==> config.mk <==
export PLATFORM = asap7
export DESIGN_NAME = uart_tx_fifo
export DESIGN_NICKNAME = d
export VERILOG_FILES = /design/src/rtl/uart_tx_fifo.sv
export SDC_FILE = /design/constraint.sdc
export NUM_CORES = 1
export LEC_CHECK = 0
export ABC_AREA = 0
export BUFFER_PORTS_ARGS = -buffer_cell BUFx2_ASAP7_75t_R
export CAP_MARGIN = 20
export CELL_PAD_IN_SITES_DETAIL_PLACEMENT = 0
export CELL_PAD_IN_SITES_GLOBAL_PLACEMENT = 1
export CORE_MARGIN = 1.2
export CORE_UTILIZATION = 53
export CORNER = BC
export DETAILED_ROUTE_END_ITERATION = 8
export GPL_TIMING_DRIVEN = 0
export PLACE_DENSITY_LB_ADDON = 0.1
export SYNTH_ARGS = -nofsm -noshare
export SYNTH_HDL_FRONTEND = slang
export SYNTH_SLANG_ARGS = --single-unit
==> constraint.sdc <==
# times in ps, capacitances in fF
create_clock -name clk -period 440 [get_ports clk]
set_input_delay 22 -clock clk [delete_from_list [all_inputs] [get_ports clk]]
set_output_delay 22 -clock clk [all_outputs]
set_load 1 [all_outputs]
==> src/rtl/uart_tx_fifo.sv <==
// Parametrised RS-232 transmitter with an input FIFO and valid/ready handshake.
// Frames (start, LSB-first data, optional parity, stop bits) go out back-to-back while words are queued.
module uart_tx_fifo #(
  parameter int CLK_DIV    = 234,
  parameter int DATA_BITS  = 8,
  parameter int PARITY     = 0,
  parameter int STOP_BITS  = 1,
  parameter int FIFO_DEPTH = 4
) (
  input  logic                          clk,
  input  logic                          reset,
  input  logic [DATA_BITS-1:0]          data,
  input  logic                          send,
  output logic                          ready,
  output logic                          xmit_data,
  output logic                          busy,
  output logic [$clog2(FIFO_DEPTH):0]   fifo_count
);

  localparam int PTR_W = $clog2(FIFO_DEPTH);
  localparam int FC_W  = PTR_W + 1;
  localparam int CNT_W = $clog2(STOP_BITS * CLK_DIV);
  localparam logic [CNT_W-1:0] BIT_END   = CNT_W'(CLK_DIV - 1);
  localparam logic [CNT_W-1:0] STOP_END  = CNT_W'(STOP_BITS * CLK_DIV - 1);
  localparam logic [3:0]       LAST_IDX  = 4'(DATA_BITS - 1);
  localparam logic [FC_W-1:0]  FULL_CNT  = FC_W'(FIFO_DEPTH);

  typedef enum logic [2:0] {
    IDLE  = 3'd0,
    START = 3'd1,
    DATA  = 3'd2,
    PAR   = 3'd3,
    STOP  = 3'd4
  } state_t;

  // Odd mode makes data plus parity hold an odd number of ones; even mode an even number.
  function automatic logic parity_bit(input logic [DATA_BITS-1:0] word);
    if (PARITY == 1) begin
      return ~(^word);
    end else begin
      return ^word;
    end
  endfunction

  state_t                 state_r, state_s;
  logic [CNT_W-1:0]       cnt_r, cnt_s;
  logic [3:0]             idx_r, idx_s;
  logic [DATA_BITS-1:0]   shift_r, shift_s;
  logic                   par_r, par_s;
  logic                   xmit_r, xmit_s;
  logic [DATA_BITS-1:0]   mem_r [FIFO_DEPTH];
  logic [PTR_W-1:0]       wr_ptr_r, rd_ptr_r;
  logic [FC_W-1:0]        count_r, count_s;
  logic                   ready_r, busy_r;
  logic                   push_s, pop_s, tick_s;
  logic [DATA_BITS-1:0]   head_s;

  assign push_s     = send && ready_r;
  assign head_s     = mem_r[rd_ptr_r];
  assign ready      = ready_r;
  assign busy       = busy_r;
  assign xmit_data  = xmit_r;
  assign fifo_count = count_r;

  // Next-state, shift-register and line-level decode for the transmit FSM.
  always_comb begin
    state_s = state_r;
    cnt_s   = cnt_r + CNT_W'(1);
    idx_s   = idx_r;
    shift_s = shift_r;
    par_s   = par_r;
    xmit_s  = xmit_r;
    pop_s   = 1'b0;
    if (state_r == STOP) begin
      tick_s = (cnt_r == STOP_END);
    end else begin
      tick_s = (cnt_r == BIT_END);
    end
    case (state_r)
      IDLE: begin
        cnt_s = '0;
        if (count_r != '0) begin
          pop_s   = 1'b1;
          shift_s = head_s;
          par_s   = parity_bit(head_s);
          xmit_s  = 1'b0;
          state_s = START;
        end else begin
          xmit_s = 1'b1;
        end
      end
      START: begin
        if (tick_s) begin
          cnt_s   = '0;
          xmit_s  = shift_r[0];
          shift_s = shift_r >> 1;
          idx_s   = 4'd0;
          state_s = DATA;
        end else begin
          state_s = START;
        end
      end
      DATA: begin
        if (tick_s) begin
          cnt_s = '0;
          if (idx_r == LAST_IDX) begin
            if (PARITY != 0) begin
              xmit_s  = par_r;
              state_s = PAR;
            end else begin
              xmit_s  = 1'b1;
              state_s = STOP;
            end
          end else begin
            idx_s   = idx_r + 4'd1;
            xmit_s  = shift_r[0];
            shift_s = shift_r >> 1;
          end
        end else begin
          state_s = DATA;
        end
      end
      PAR: begin
        if (tick_s) begin
          cnt_s   = '0;
          xmit_s  = 1'b1;
          state_s = STOP;
        end else begin
          state_s = PAR;
        end
      end
      STOP: begin
        if (tick_s) begin
          cnt_s = '0;
          // A queued word starts its frame on this very edge, so there is no mark gap.
          if (count_r != '0) begin
            pop_s   = 1'b1;
            shift_s = head_s;
            par_s   = parity_bit(head_s);
            xmit_s  = 1'b0;
            state_s = START;
          end else begin
            xmit_s  = 1'b1;
            state_s = IDLE;
          end
        end else begin
          state_s = STOP;
        end
      end
      default: begin
        cnt_s   = '0;
        xmit_s  = 1'b1;
        state_s = IDLE;
      end
    endcase
  end

  // FIFO occupancy: a push and a pop on the same edge cancel out.
  always_comb begin
    case ({push_s, pop_s})
      2'b10:   count_s = count_r + FC_W'(1);
      2'b01:   count_s = count_r - FC_W'(1);
      default: count_s = count_r;
    endcase
  end

  // State, pointers and registered status outputs.
  always_ff @(posedge clk) begin
    if (reset) begin
      state_r  <= IDLE;
      cnt_r    <= '0;
      idx_r    <= 4'd0;
      shift_r  <= '0;
      par_r    <= 1'b0;
      xmit_r   <= 1'b1;
      wr_ptr_r <= '0;
      rd_ptr_r <= '0;
      count_r  <= '0;
      ready_r  <= 1'b1;
      busy_r   <= 1'b0;
    end else begin
      state_r  <= state_s;
      cnt_r    <= cnt_s;
      idx_r    <= idx_s;
      shift_r  <= shift_s;
      par_r    <= par_s;
      xmit_r   <= xmit_s;
      wr_ptr_r <= push_s ? wr_ptr_r + PTR_W'(1) : wr_ptr_r;
      rd_ptr_r <= pop_s ? rd_ptr_r + PTR_W'(1) : rd_ptr_r;
      count_r  <= count_s;
      ready_r  <= (count_s != FULL_CNT);
      busy_r   <= (state_s != IDLE) || (count_s != '0);
    end
  end

  // FIFO storage; contents need no reset because the pointers gate every read.
  always_ff @(posedge clk) begin
    if (push_s) begin
      mem_r[wr_ptr_r] <= data;
    end else begin
      mem_r[wr_ptr_r] <= mem_r[wr_ptr_r];
    end
  end

endmodule
# Word-level counts from Yosys, hierarchy flattened
# Memory sizes are Yosys's and may differ from the RTL's. A register that Yosys moved wholly into a read port is not among the register bits.
# Index checks and enable logic that the tools add are counted.
# classes
add_sub_neg,6
n_mul,0
div_mod_pow,0
magnitude_cmp,0
n_eq_ne,15
shifts,0
muxes,35
bitwise_logic,2
n_reduce_logical,14
# ops
cell,n
2-to-1 mux 8 bit,6
case mux 8 bit (4 select lines),1
2-to-1 mux 3 bit,5
case mux 3 bit (5 select lines),1
2-to-1 mux 1 bit,12
2-to-1 mux 4 bit,3
"inequality test 2 bit, second input constant",5
nonzero test 3 bit,3
"adder 8 x 1 -> 8 bit, second input constant",1
"equality test 8 bit, second input constant",1
case mux 4 bit (2 select lines),1
AND reduction 4 bit,2
"equality test 3 x 2 -> 1 bit, second input constant",2
2-to-1 mux 2 bit,3
case mux 3 bit (2 select lines),1
case mux 1 bit (5 select lines),1
AND reduction 5 bit,1
"adder 2 x 1 -> 2 bit, second input constant",2
"adder 4 x 1 -> 4 bit, second input constant",1
"equality test 4 x 3 -> 1 bit, second input constant",1
nonzero test 4 bit,1
OR reduction 4 bit,1
"adder 3 x 1 -> 3 bit, second input constant",1
"equality test 3 x 1 -> 1 bit, second input constant",1
other kinds (15),15
# word_totals
register_bits,33
latchBits,0
ramBits,32
romBits,0
in_bits,11
elab_cells,83
mem_count,1
# mem_list
name,words,word_bits,rd,rd_clocked_by_memory_dff,wr,line,source
mem_r,4,8,1,1,1,51,logic [DATA_BITS-1:0] mem_r [FIFO_DEPTH];

# Longest topological paths before layout
# Gate-level depths: netlist (run 1).
# depth
depth_word,8
mapped_depth,8

# Worst setup path after synthesis (run 1)
# No wires, ideal clock.
# synth_timing
path_kind,register to register
start,reg state_r[0]
end,reg shift_r[0]
setup_time_ps,15.1
t_arrival_ps,182.5
slack_ps,242.5
path_stages_with_launch,7
period_less_slack_ps,197.5
path_cell_list,DFFHQNx1 NAND2x2 AOI21x1 OA22x2 NAND3x1 AND2x2 OA21x2
# synth_via
elab_chain_len,3
word_cells_on_any_way,11
cone_classes,eq/ne: 7; mux: 1; reduce/logical: 3
# synth_lines
item,line,source
from (decl),45,"state_t state_r, state_s;"
from (signal assigned),182,state_r <= state_s;
equality test 3 bit (tied with other cells),"74, 79",
nonzero test 4 bit (no line) or inequality test 2 bit (tied branches),--,
AND reduction 5 bit (no line),--,
to (signal assigned),185,shift_r <= shift_s;
to (decl),48,"logic [DATA_BITS-1:0] shift_r, shift_s;"
# Several ways; a longest one is shown, not always the timed one.
# A chain may end at the register's enable or synchronous reset.

# Worst setup path in the final report (run 1)
# layout_timing
start,reg state_r[0]
end,reg shift_r[2]
# The elaborated chain is that of the path after synthesis.

==> results of run 1 <==
[final cells by class]
type | count | area share (%)
Sequential cell | 67 | 35.6
Clock inverter | 3 | 0.399
Multi-Input combinational cell | 245 | 45.1
Tap cell | 68 | 3.62
Clock buffer | 13 | 3.80
Inverter | 54 | 4.44
Buffer | 20 | 3.24
Timing Repair Buffer | 28 | 3.72
[worst max-delay path, cell delays in order (launching register included)]
cell	delay, ps
DFFHQNx1	59
NAND2x2	26
AOI21x1	25
OA22x2	28
NAND3x1	29
AND2x2	23
OA21x2	15
[flip-flops by register name (all words and copies together) (netlist names), named ones only]
| register | count |
|---|---|
| state_r | 3 |
| idx_r | 4 |
| shift_r | 8 |
| xmit_data | 1 |
| wr_ptr_r | 2 |
| cnt_r | 8 |
| busy | 1 |
| fifo_count | 3 |
| ready | 1 |
| mem_r | 32 |
| rd_ptr_r | 2 |
[Yosys cell counts (all sizes together)]
| cell | number | area share [%] |
|---|---|---|
| INV | 54 | 5.0 |
| OA211 | 24 | 5.8 |
| OAI22 | 1 | 0.30 |
| DFFHQN | 67 | 40 |
| NOR2 | 13 | 2.3 |
| OR4 | 5 | 1.1 |
| BUF | 20 | 3.7 |
| AOI211 | 1 | 0.36 |
| XNOR2 | 6 | 2.0 |
| AO33 | 2 | 0.60 |
| AOI21 | 2 | 0.48 |
| XOR2 | 2 | 0.69 |
| NAND3 | 2 | 0.66 |
| AND4 | 6 | 1.3 |
| OAI21 | 5 | 1.2 |
| AO221 | 1 | 0.30 |
| NAND2 | 54 | 10 |
| OR5 | 2 | 0.48 |
| OR3 | 17 | 3.1 |
| AND2 | 21 | 3.8 |
| OA31 | 1 | 0.45 |
| OA21 | 34 | 7.2 |
| AO31 | 1 | 0.48 |
| OA22 | 1 | 0.30 |
| OR2 | 3 | 0.60 |
| AND3 | 16 | 2.9 |
| AO32 | 1 | 0.24 |
| AO21 | 24 | 4.4 |
[layer usage]
layer,GRT usage [%],up-vias,wire length [microns]
M1,-,1363,-
M2,16.8,1742,349
M3,15.1,125,401
M4,2.29,18,47
M5,2.07,0,18
M6,0,0,0
M7,0,-,0
[kinds of logic after synthesis]
| logic type | after synthesis | synth area share (%) |
|---|---|---|
| xor+xnor | 8 | 2.68 |
| compound gates | 98 | 22.0 |
| flops | 67 | 40.3 |
| buf+inv | 74 | 8.69 |
| simple gates | 139 | 26.3 |
[worst max-delay path by stage]
stage                            end  slack (ps)
after detailed placement  shift_r[2]         224
after global placement    shift_r[4]         224
final                     shift_r[2]         224
after CTS                 shift_r[2]         224
after floorplan           shift_r[0]         242
after global routing      shift_r[4]         215
[cell usage in the layout, fill, tap and decap left out, drive strengths merged]
cell type   n
OAI21       5
OR5         2
AND4        6
OA211      24
BUF        61
OA22        1
DFFHQN     67
AOI21       2
AO33        2
AO32        1
OA21       34
AO31        1
AO221       1
INV        57
OR3        17
NAND2      54
OA31        1
XNOR2       6
NOR2       13
OR2         3
AO21       24
AOI211      1
AND3       16
NAND3       2
OAI22       1
XOR2        2
AND2       21
OR4         5
[where the power goes]
group | total, W | switching [W] | internal, W
Sequential | 0.000388 | 0.0000498 | 0.000338
Combinational | 0.000367 | 0.000159 | 0.000208
Clock | 0.000218 | 0.0000914 | 0.000127
[metrics by stage]
step	cells	hold WS, ps	utilization [%]	total power, W	setup slack, ps
final	498	2.51	62.8	0.000973	224
after global routing	498	0.334	62.8	0.00100	215
after CTS	494	0.314	62.5	0.000974	224
after detailed placement	469	37.4	59.1	0.000760	224
after global placement	469	36.6	59.1	0.000759	224
after floorplan	386	25.6	-	0.000719	242
[timing repair]
| item | 4_1_cts | 5_1_grt |
|---|---|---|
| hold buffers | 9 | 4 |
| endpoints found under the hold margin | 35 | 10 |
| setup buffers | 0 | 0 |
==> key figures, run 1 <==
Outcome
  • Status: complete, no violations

Finish
  • Area of the multi-input gates: 24.7 sq um
  • Number of nets at the end of the flow: 436
  • Area occupied by registers: 19.5 sq um
  • Area added between synthesis and finish: 13.0%
  • Ant. Diodes: 0
  • Count of filler cells inserted in the layout: 500
  • Layout cell share with drive strength beyond 1: 40.0%
  • Post-route cell area: ~55 sq um

Worst setup path
  • Worst flop-to-flop path endpoint: shift_r[2]
  • Crit path max fanout: 9
  • Launch point of the worst reg-to-reg path: state_r[0]
  • CP required: 478 ps
  • Worst setup path category: reg2reg
  • Startpoint Class: flop
  • Path depth of the worst reg2reg path: 6
  • Endpoint class of the critical path: flop
  • Signal arrival time at the worst endpoint: 254 ps
  • Internal reg-to-reg setup slack: 224 ps
  • Launching instance or port of the critical path: state_r[0]

Synthesis
  • Netlist cell types: 40
  • Gate count of the mapped netlist: 386
  • Cell area after synthesis: 48.5 sq um
  • Part of the Yosys area used for sequential elements: between 40% and 50%
  • Number of synthesized register bits: 67
  • Average instance area after synthesis: ~0.13 sq um
  • Syn. warnings: 1
  • Syn_nets: 397

Timing
  • Count of final setup violators: 0
  • Skew final: 4.67 ps
  • Portion of the clock cycle consumed by the worst path in the final layout: 49.1%
  • Final Max Slew Viols: 0
  • Unrepaired setup endpoints after global routing: no
  • Clock period minus worst slack: 216 ps
  • Worst Max-Slew Pin Slew: roughly 53 ps
  • Worst rel slew slack: 83.5%
  • Sum of negative setup slack: 0 ps
  • Number of hold violations in the final report: 0
  • Fmax: 4630 MHz

Detailed routing
  • Detail Route Antenna Nets: 0
  • Count of TritonRoute iterations in the first routing pass: 2
  • DR vias/cell: 6.52
  • Initial DRC count: slightly below 60
  • Total vias in the final route: 3248
  • Average wire per cell in the routed design: approximately 1.6 microns
  • Detailed-route DRC error count: 0
  • Total routed wirelength: 817 microns

GRT
  • Via count of the first global-routing pass: 3066
  • Largest net degree at the start of global routing: 13
  • Total congestion overflow after global routing: 0
  • GRT Util Overall: 7.43%
  • Wire length of the first global-routing pass: 1370 microns

Hold path
  • Class of the tightest hold or removal check: in2reg
  • Worst Hold Path EP: mem_r[0][2]
  • Hold path startpoint: data[2]
  • Worst hold path depth: 3

CTS
  • Clock-pin slew on the worst setup and hold paths: approximately 29 ps
  • Skew-Pair Late Insertion Delay: around 47 ps
  • Buffer depth of the longest clock path: 2
  • Number of H-tree levels: 3
  • Sink count of the clock tree: 67
  • Cell at the root of the clock tree: BUFx2
  • Clock tree from TritonCTS: done
  • Number of clock buffers inserted by TritonCTS: 9
  • Resize count post-CTS: 0

Floorplanning
  • Die area: 143 sq um
  • Boundary pin count: 17
  • Die extent in y: approximately 12 microns
  • Width of the die: 12.0 microns
  • Site Rows: 34
  • Core ar.: 87.2 sq um
  • Starting Density: a little under three fifths

Power and ir drop
  • Power density over cell area: 17700 nW/um^2
  • Peak ir drop on the vdd network: 4.58 mV
  • Static Leakage: 36.1 nW

Placed design
  • Port-buffer cells: 15
  • Estimated wirelength of the detail-placed design: 582 microns
  • Area post-placement: 51.6 sq um
  • Final GP Congestion: around 0.55

Run
  • Max-cap check violation count: 0
No activity file was read; power rests on OpenSTA's default activity.
==> run 2, diff against run 1 <==
--- a/config.mk
+++ b/config.mk
@@ -5,13 +5,13 @@
 export SDC_FILE = /design/constraint.sdc
 export NUM_CORES = 1
 export LEC_CHECK = 0
-export ABC_AREA = 0
+export ABC_AREA = 1
 export BUFFER_PORTS_ARGS = -buffer_cell BUFx2_ASAP7_75t_R
 export CAP_MARGIN = 20
 export CELL_PAD_IN_SITES_DETAIL_PLACEMENT = 0
 export CELL_PAD_IN_SITES_GLOBAL_PLACEMENT = 1
 export CORE_MARGIN = 1.2
-export CORE_UTILIZATION = 53
+export CORE_UTILIZATION = 49
 export CORNER = BC
 export DETAILED_ROUTE_END_ITERATION = 8
 export GPL_TIMING_DRIVEN = 0
==> constraint.sdc (replaced) <==
# times in ps, capacitances in fF
create_clock -name clk -period 220 [get_ports clk]
set_input_delay 11 -clock clk [delete_from_list [all_inputs] [get_ports clk]]
set_output_delay 11 -clock clk [all_outputs]
set_load 1 [all_outputs]
==> key figures, run 2 <==
Worst setup path
  • Crit path max fanout: 5 (was 9)
  • Startpoint Class: flop (unchanged)
  • Crit-path cells: INVx1 > NOR2x1 > NAND2x1 > OAI21x1 > NAND2x2 > XOR2x2 > XOR2x2 > NOR3x1 > AOI21x1 (was NAND2x2 > AOI21x1 > OA22x2 > NAND3x1 > AND2x2 > OA21x2)
  • Signal arrival time at the worst endpoint: 254 ps (about the same)
  • Path depth of the worst reg2reg path: 9 (was 6)
  • Master of the slowest instance on the critical path: DFFHQNx1 (unchanged)
  • Worst setup path category: reg2reg (unchanged)
  • Delay of the slowest cell on the worst path: 46 ps (was 59 ps)
  • Endpoint class of the critical path: flop (unchanged)
  • CP required: 258 ps (was 478 ps)
  • Cell seen most often among critical-path stages: XOR2x2

Floorplanning
  • Die extent in y: 12.0 microns (about the same)
  • Starting Density: 50.4% (was 55.6%)
  • Site Rows: 35 (was 34)
  • Boundary pin count: 17 (unchanged)
  • Width of the die: 12.0 microns (about the same)
  • Core ar.: 90.3 sq um (was 87.2 sq um)
  • Die area: 145 sq um (was 143 sq um)

Timing
  • Worst Max-Slew Pin Slew: 66.3 ps (was 52.8 ps)
  • Clock period minus worst slack: 216 ps (about the same)
  • Fmax: 4630 MHz (about the same)
  • Number of hold violations in the final report: 0 (unchanged)
  • Final Max Slew Viols: 0 (unchanged)
  • Unrepaired setup endpoints after global routing: yes (was no)
  • Portion of the clock cycle consumed by the worst path in the final layout: 98.2% (was 49.1%)
  • Skew final: 4.86 ps (was 4.67 ps)
  • Count of final setup violators: 0 (unchanged)
  • Hold Worst Slack: 2.51 ps (about the same)
  • Worst rel slew slack: 79.3% (was 83.5%)
  • Final critical-path setup slack: 4.00 ps (was 224 ps)

CTS
  • Clock-pin slew on the worst setup and hold paths: 27 ps (was 29 ps)
  • Clock tree from TritonCTS: done (unchanged)
  • Buffer depth of the longest clock path: 2 (unchanged)
  • Cell at the root of the clock tree: BUFx2 (unchanged)
  • Number of H-tree levels: 3 (unchanged)
  • Sink count of the clock tree: 67 (unchanged)
  • Skew-Pair Late Insertion Delay: 47 ps (about the same)
  • Number of clock buffers inserted by TritonCTS: 9 (unchanged)

Synthesis
  • Syn. warnings: 1 (unchanged)
  • Netlist cell types: 28 (was 40)
  • Area share of the largest cell type after synthesis: 42.9% (was 40.3%)
  • Post-synth top area cell: DFFHQNx1 (unchanged)
  • Most common flop cell mapped by yosys: DFFHQNx1 (unchanged)
  • Number of synthesized register bits: 67 (unchanged)
  • Most common cell in the synthesized netlist: DFFHQNx1 (unchanged)
  • Part of the Yosys area used for sequential elements: 42.9% (was 40.3%)
  • Synth top area cells: DFFHQNx1 (43%), AO21x1 (12%), NAND2x1 (8.1%) (was DFFHQNx1 (40%), NAND2x1 (9.4%), OA21x2 (7.2%))
  • Average instance area after synthesis: 0.128 sq um (was 0.126 sq um)
  • Gate count of the mapped netlist: 357 (was 386)
  • Fraction of registers with async set/reset: 0% (unchanged)
  • Commonest cells in the synthesized netlist: DFFHQNx1 (67), AO21x1 (64), NAND2x1 (42) (was DFFHQNx1 (67), NAND2x1 (52), INVx1 (50))
  • Cell area after synthesis: 45.5 sq um (was 48.5 sq um)
  • Syn_nets: 368 (was 397)

Power and ir drop
  • Switching part of the total: 34.9% (was 30.9%)
  • Portion of total power attributed to the clock network: 14.8% (was 22.4%)
  • Total chip power: 0.00231 W (was 0.000973 W)
  • Peak ir drop on the vdd network: 10.3 mV (was 4.58 mV)
  • Internal Pwr Total: 0.00151 W (was 0.000672 W)
  • Sequential cell fraction of total power: 37.4% (was 39.8%)
  • Static Leakage: 32.7 nW (was 36.1 nW)
  • NetSw: 0.000808 W (was 0.000300 W)
  • Power density over cell area: 43700 nW/um^2 (was 17700 nW/um^2)
  • Combinational share of power: 47.8% (was 37.7%)

Run
  • Max-cap check violation count: 0 (unchanged)

Finish
  • Layout cell share with drive strength beyond 1: 33.7% (was 40.0%)
  • Final core utilization: 58.7% (was 62.8%)
  • Register containing the most flip-flops in the final layout: mem_r (unchanged)
  • Most common cell after layout, fill and taps aside: DFFHQNx1 (unchanged)
  • Largest registers: mem_r: 32 flops, cnt_r: 8 flops, shift_r: 8 flops (unchanged)
  • Max FFs per register: 32 (unchanged)
  • Post-route insts no fill: 488 (was 498)
  • Number of nets at the end of the flow: 424 (was 436)
  • Area added between synthesis and finish: 16.3% (was 13.0%)
  • Highest-count cells in the layout ignoring fill and taps: DFFHQNx1 (66), AO21x1 (64), BUFx2 (60) (was DFFHQNx1 (67), NAND2x1 (52), INVx1 (50))
  • Ant. Diodes: 0 (unchanged)

Detailed routing
  • Detail Route Antenna Nets: 0 (unchanged)
  • Average wire per cell in the routed design: 1.61 microns (was 1.64 microns)
  • Total vias in the final route: 3073 (was 3248)
  • Initial DRC count: 80 (was 58)
  • Detailed-route DRC error count: 0 (unchanged)
  • Count of TritonRoute iterations in the first routing pass: 2 (unchanged)
  • Total routed wirelength: 786 microns (was 817 microns)
  • DR vias/cell: 6.30 (was 6.52)

GRT
  • Wire length of the first global-routing pass: 1310 microns (was 1370 microns)
  • Via count of the first global-routing pass: 2885 (was 3066)
  • Total congestion overflow after global routing: 0 (unchanged)
  • Largest net degree at the start of global routing: 12 (was 13)
  • GRT Util Overall: 6.90% (was 7.43%)

Placed design
  • Estimated wirelength of the detail-placed design: 545 microns (was 582 microns)
  • Setup Slack @ Placement: -22.4 ps (was 224 ps)
  • Final GP Congestion: 0.521 (was 0.546)
  • Port-buffer cells: 15 (unchanged)
  • Placed Cells incl. Taps: 442 (was 469)

Hold path
  • Worst hold path depth: 4 (was 3)
  • Class of the tightest hold or removal check: in2reg (unchanged)

Outcome
  • Status: complete, no violations (unchanged)
-- run 2: cell count changes after synthesis, moves of 10 or more --
cell     delta
AO21x1     +42
INVx1      -18
NAND2x1    -10
NOR2x1     +24
OA211x2    -16
OA21x2     -10
OR3x1      -15
-- run 2: final cells by class --
type                       instances  area [sq um]
buffer                            15          1.43
clock buffer                      14          1.55
clock inverter                     2         0.175
fill                             517          37.3
inverter                          35          1.65
multi-input combinational        239          23.1
sequential                        67          19.6
tap                               70          2.04
timing repair buffer              46          3.50
-- run 2: cell families (layout without fill, tap and decap cells) --
kind of cell | after synthesis | count (layout) | synth area share (%)
buf+inv | 51 | 112 | 6.98
simple gates | 118 | 118 | 23.5
xor+xnor | 4 | 4 | 1.41
flops | 67 | 67 | 42.9
compound gates | 117 | 117 | 25.2
-- run 2: critical path: cells and delay by family, from the launching register on --
family	cells	cell delay [ps]
AOI/OAI and AO/OA	2	28
xor gates and xnor gates	2	63
buffers and inverters	1	11
DFF	1	46
and+or+nand+nor	4	57
-- run 2: timing repair --
action	CTS	global route
setup buffers	2	8
gates resized for setup	3	5
endpoints found under the hold margin	40	1
pin swaps	1	12
hold buffers	20	1
setup endpoints to repair	11	5
-- run 2: power by group through the flow --
stage                     Combinational, W  Sequential, W  Clock, W
after global placement             0.00104       0.000885         0
final                              0.00111       0.000866  0.000342
after global routing               0.00116       0.000876  0.000360
after detailed placement           0.00104       0.000885         0
after floorplan                   0.000948       0.000875         0
after CTS                          0.00107       0.000865  0.000344
-- run 2: final timing paths --
check             startpoint     endpoint  slack, ps
hold / removal       data[5]  mem_r[2][5]          3
setup / recovery    cnt_r[1]         busy          4
setup reg to reg    cnt_r[1]         busy          4
hold reg to reg     idx_r[2]     idx_r[2]         38
-- run 2: metal layers --
layer | GRT usage (%) | part of all wire, % | up-vias | wire length (microns)
M1 | - | - | 1289 | -
M2 | 15.5 | 43 | 1673 | 340
M3 | 13.8 | 49 | 88 | 389
M4 | 1.49 | 3.9 | 23 | 31
M5 | 2.87 | 3.1 | 0 | 24
M6 | 0 | 0 | 0 | 0
M7 | 0 | 0 | - | 0
-- run 2: per-stage QoR --
| stage | TNS, ps | instance area (sq um) |
|---|---|---|
| floorplan | -17.9 | 45.5 |
| global placement | -133 | 48.7 |
| detailed placement | -134 | 48.7 |
| CTS | 0 | 52.2 |
| global route | -10.1 | 53.0 |
| finish | 0 | 53.0 |
==> run 3, diff against run 2 <==
--- a/config.mk
+++ b/config.mk
@@ -10,6 +10,7 @@
 export CAP_MARGIN = 20
 export CELL_PAD_IN_SITES_DETAIL_PLACEMENT = 0
 export CELL_PAD_IN_SITES_GLOBAL_PLACEMENT = 1
+export CORE_ASPECT_RATIO = 0.75
 export CORE_MARGIN = 1.2
 export CORE_UTILIZATION = 49
 export CORNER = BC
==> key figures, run 3 (synthesis results as in run 2) <==
Worst setup path
  • Endpoint class of the critical path: flop (unchanged)
  • Startpoint Class: flop (unchanged)
  • CP required: 258 ps (about the same)
  • Crit path max fanout: 4 (was 5)
  • Signal arrival time at the worst endpoint: 254 ps (about the same)
  • Worst setup path category: reg2reg (unchanged)

Finish
  • Number of nets at the end of the flow: 420 (was 424)
  • Area added between synthesis and finish: 16.2% (was 16.3%)
  • Count of filler cells inserted in the layout: 484 (was 517)
  • Layout cell share with drive strength beyond 1: 32.6% (was 33.7%)
  • Largest registers: mem_r: 32 flops, cnt_r: 8 flops, shift_r: 8 flops (unchanged)
  • Post-route insts no fill: 474 (was 488)
  • Highest-count cells in the layout ignoring fill and taps: DFFHQNx1 (66), AO21x1 (64), BUFx2 (47) (was DFFHQNx1 (66), AO21x1 (64), BUFx2 (60))
  • Most common cell after layout, fill and taps aside: DFFHQNx1 (unchanged)
  • Max FFs per register: 32 (unchanged)
  • Ant. Diodes: 0 (unchanged)
  • Register containing the most flip-flops in the final layout: mem_r (unchanged)

GRT
  • GRT Util Overall: 6.99% (was 6.90%)
  • Via count of the first global-routing pass: 2721 (was 2885)
  • Largest net degree at the start of global routing: 14 (was 12)
  • Wire length of the first global-routing pass: 1280 microns (was 1310 microns)
  • Total congestion overflow after global routing: 0 (unchanged)

Timing
  • Skew final: 3.40 ps (was 4.86 ps)
  • Count of final setup violators: 0 (unchanged)
  • Hold Worst Slack: 2.48 ps (was 2.51 ps)
  • Unrepaired setup endpoints after global routing: yes (unchanged)
  • Worst Max-Slew Pin Slew: 71.9 ps (was 66.3 ps)
  • Final Max Slew Viols: 0 (unchanged)
  • Clock period minus worst slack: 215 ps (was 216 ps)
  • Number of hold violations in the final report: 0 (unchanged)
  • Fmax: 4640 MHz (was 4630 MHz)
  • Portion of the clock cycle consumed by the worst path in the final layout: 97.9% (was 98.2%)
  • Worst rel slew slack: 77.5% (was 79.3%)

Placed design
  • Final GP Congestion: 0.542 (was 0.521)
  • Placed Cells incl. Taps: 432 (was 442)
  • Port-buffer cells: 15 (unchanged)
  • Estimated wirelength of the detail-placed design: 543 microns (was 545 microns)

CTS
  • Clock-pin slew on the worst setup and hold paths: 20 ps (was 27 ps)
  • Clock tree from TritonCTS: done (unchanged)
  • Sink count of the clock tree: 67 (unchanged)
  • Number of clock buffers inserted by TritonCTS: 9 (unchanged)
  • Skew-Pair Late Insertion Delay: 47 ps (about the same)
  • Buffer depth of the longest clock path: 2 (unchanged)
  • Number of H-tree levels: 3 (unchanged)
  • Cell at the root of the clock tree: BUFx4 (was BUFx2)

Floorplanning
  • Core ar.: 89.7 sq um (was 90.3 sq um)
  • Width of the die: 13.5 microns (was 12.0 microns)
  • Site Rows: 30 (was 35)
  • Die extent in y: 10.7 microns (was 12.0 microns)
  • Starting Density: 50.8% (was 50.4%)
  • Die area: 145 sq um (about the same)
  • Boundary pin count: 17 (unchanged)

Detailed routing
  • Detail Route Antenna Nets: 0 (unchanged)
  • DR vias/cell: 6.39 (was 6.30)
  • Initial DRC count: 31 (was 80)
  • Count of TritonRoute iterations in the first routing pass: 2 (unchanged)
  • Average wire per cell in the routed design: 1.64 microns (was 1.61 microns)
  • Total vias in the final route: 3029 (was 3073)
  • Total routed wirelength: 775 microns (was 786 microns)
  • Detailed-route DRC error count: 0 (unchanged)

Run
  • Max-cap check violation count: 0 (unchanged)

Power and ir drop
  • Static Leakage: 33.0 nW (was 32.7 nW)
  • Power density over cell area: 44900 nW/um^2 (was 43700 nW/um^2)
  • Peak ir drop on the vdd network: 15.9 mV (was 10.3 mV)

Outcome
  • Status: complete, no violations (unchanged)

Hold path
  • Class of the tightest hold or removal check: in2reg (unchanged)
[run 3: changes by cell type in the layout (fill, tap and decap cells not counted), moves of 2 or more]
cell / previous run / this run
BUFx2: 60 / 47
BUFx4: 0 / 9
BUFx3: 10 / 7
INVx1: 29 / 31
INVx2: 5 / 3
[run 3: final timing paths]
| path | startpoint | slack (ps) | depth (start not counted) | endpoint |
|---|---|---|---|---|
| setup / recovery | cnt_r[1] | 5 | 11 | busy |
| hold / removal | data[0] | 2 | 4 | mem_r[0][0] |
| hold reg to reg | idx_r[2] | 36 | 1 | idx_r[2] |
| setup reg to reg | cnt_r[1] | 5 | 11 | busy |
[run 3: cell type report]
cell class	count	area, sq um	share of cell area (%)
multi-input cells	239	23.2	43.8
clock buffers	11	1.79	3.39
inverters	35	1.62	3.06
plain buffers	15	1.43	2.70
flip-flops and latches	67	19.6	36.9
well taps	60	1.75	3.30
repair buffers	42	3.16	5.98
clock inverters	5	0.467	0.881
[run 3: routing by layer]
metal / global-route usage, % / vias up / routed length [microns]
M1: - / 1280 / -
M6: 0 / 0 / 0
M5: 2.07 / 0 / 17
M3: 11.3 / 97 / 315
M7: 0 / - / 0
M2: 18.3 / 1635 / 393
M4: 2.69 / 17 / 49
[run 3: where the power goes]
group	total, W	switching, W	leakage, nW	internal, W
Combinational	0.00108	0.000515	20.7	0.000570
Sequential	0.000868	0.000117	10.4	0.000752
Clock	0.000426	0.000192	1.96	0.000234
[run 3: metrics by stage]
| step | worst slack (ps) | power, W | cell area, sq um | setup TNS (ps) | utilization (%) |
|---|---|---|---|---|---|
| after floorplan | -8.94 | 0.00182 | 45.5 | -17.9 | - |
| after global placement | -20.1 | 0.00193 | 48.4 | -114 | 54.0 |
| after detailed placement | -21.0 | 0.00193 | 48.4 | -123 | 54.0 |
| after CTS | 1.97 | 0.00237 | 52.5 | 0 | 58.6 |
| after global routing | -4.13 | 0.00246 | 52.9 | -7.44 | 59.0 |
| final | 4.64 | 0.00238 | 52.9 | 0 | 59.0 |
[run 3: repair_timing]
item                                    4_1_cts  5_1_grt
resized for setup                             3        3
setup buffers                                 3        4
pin swaps                                     1        7
endpoints found under the hold margin        40        0
endpoints found under the setup margin       11        5
hold buffers                                 20        0
[run 3: worst max-delay path, stage by stage, from the launching register on]
cell      delay (ps)
DFFHQNx1          44
INVx1             11
NOR2x1            10
NAND2x1           17
OAI21x1           17
BUFx3             20
NAND3x2           11
XOR2x2            27
OAI21x1            8
OAI21x1           18
NOR3x1            12
AOI21x1           10
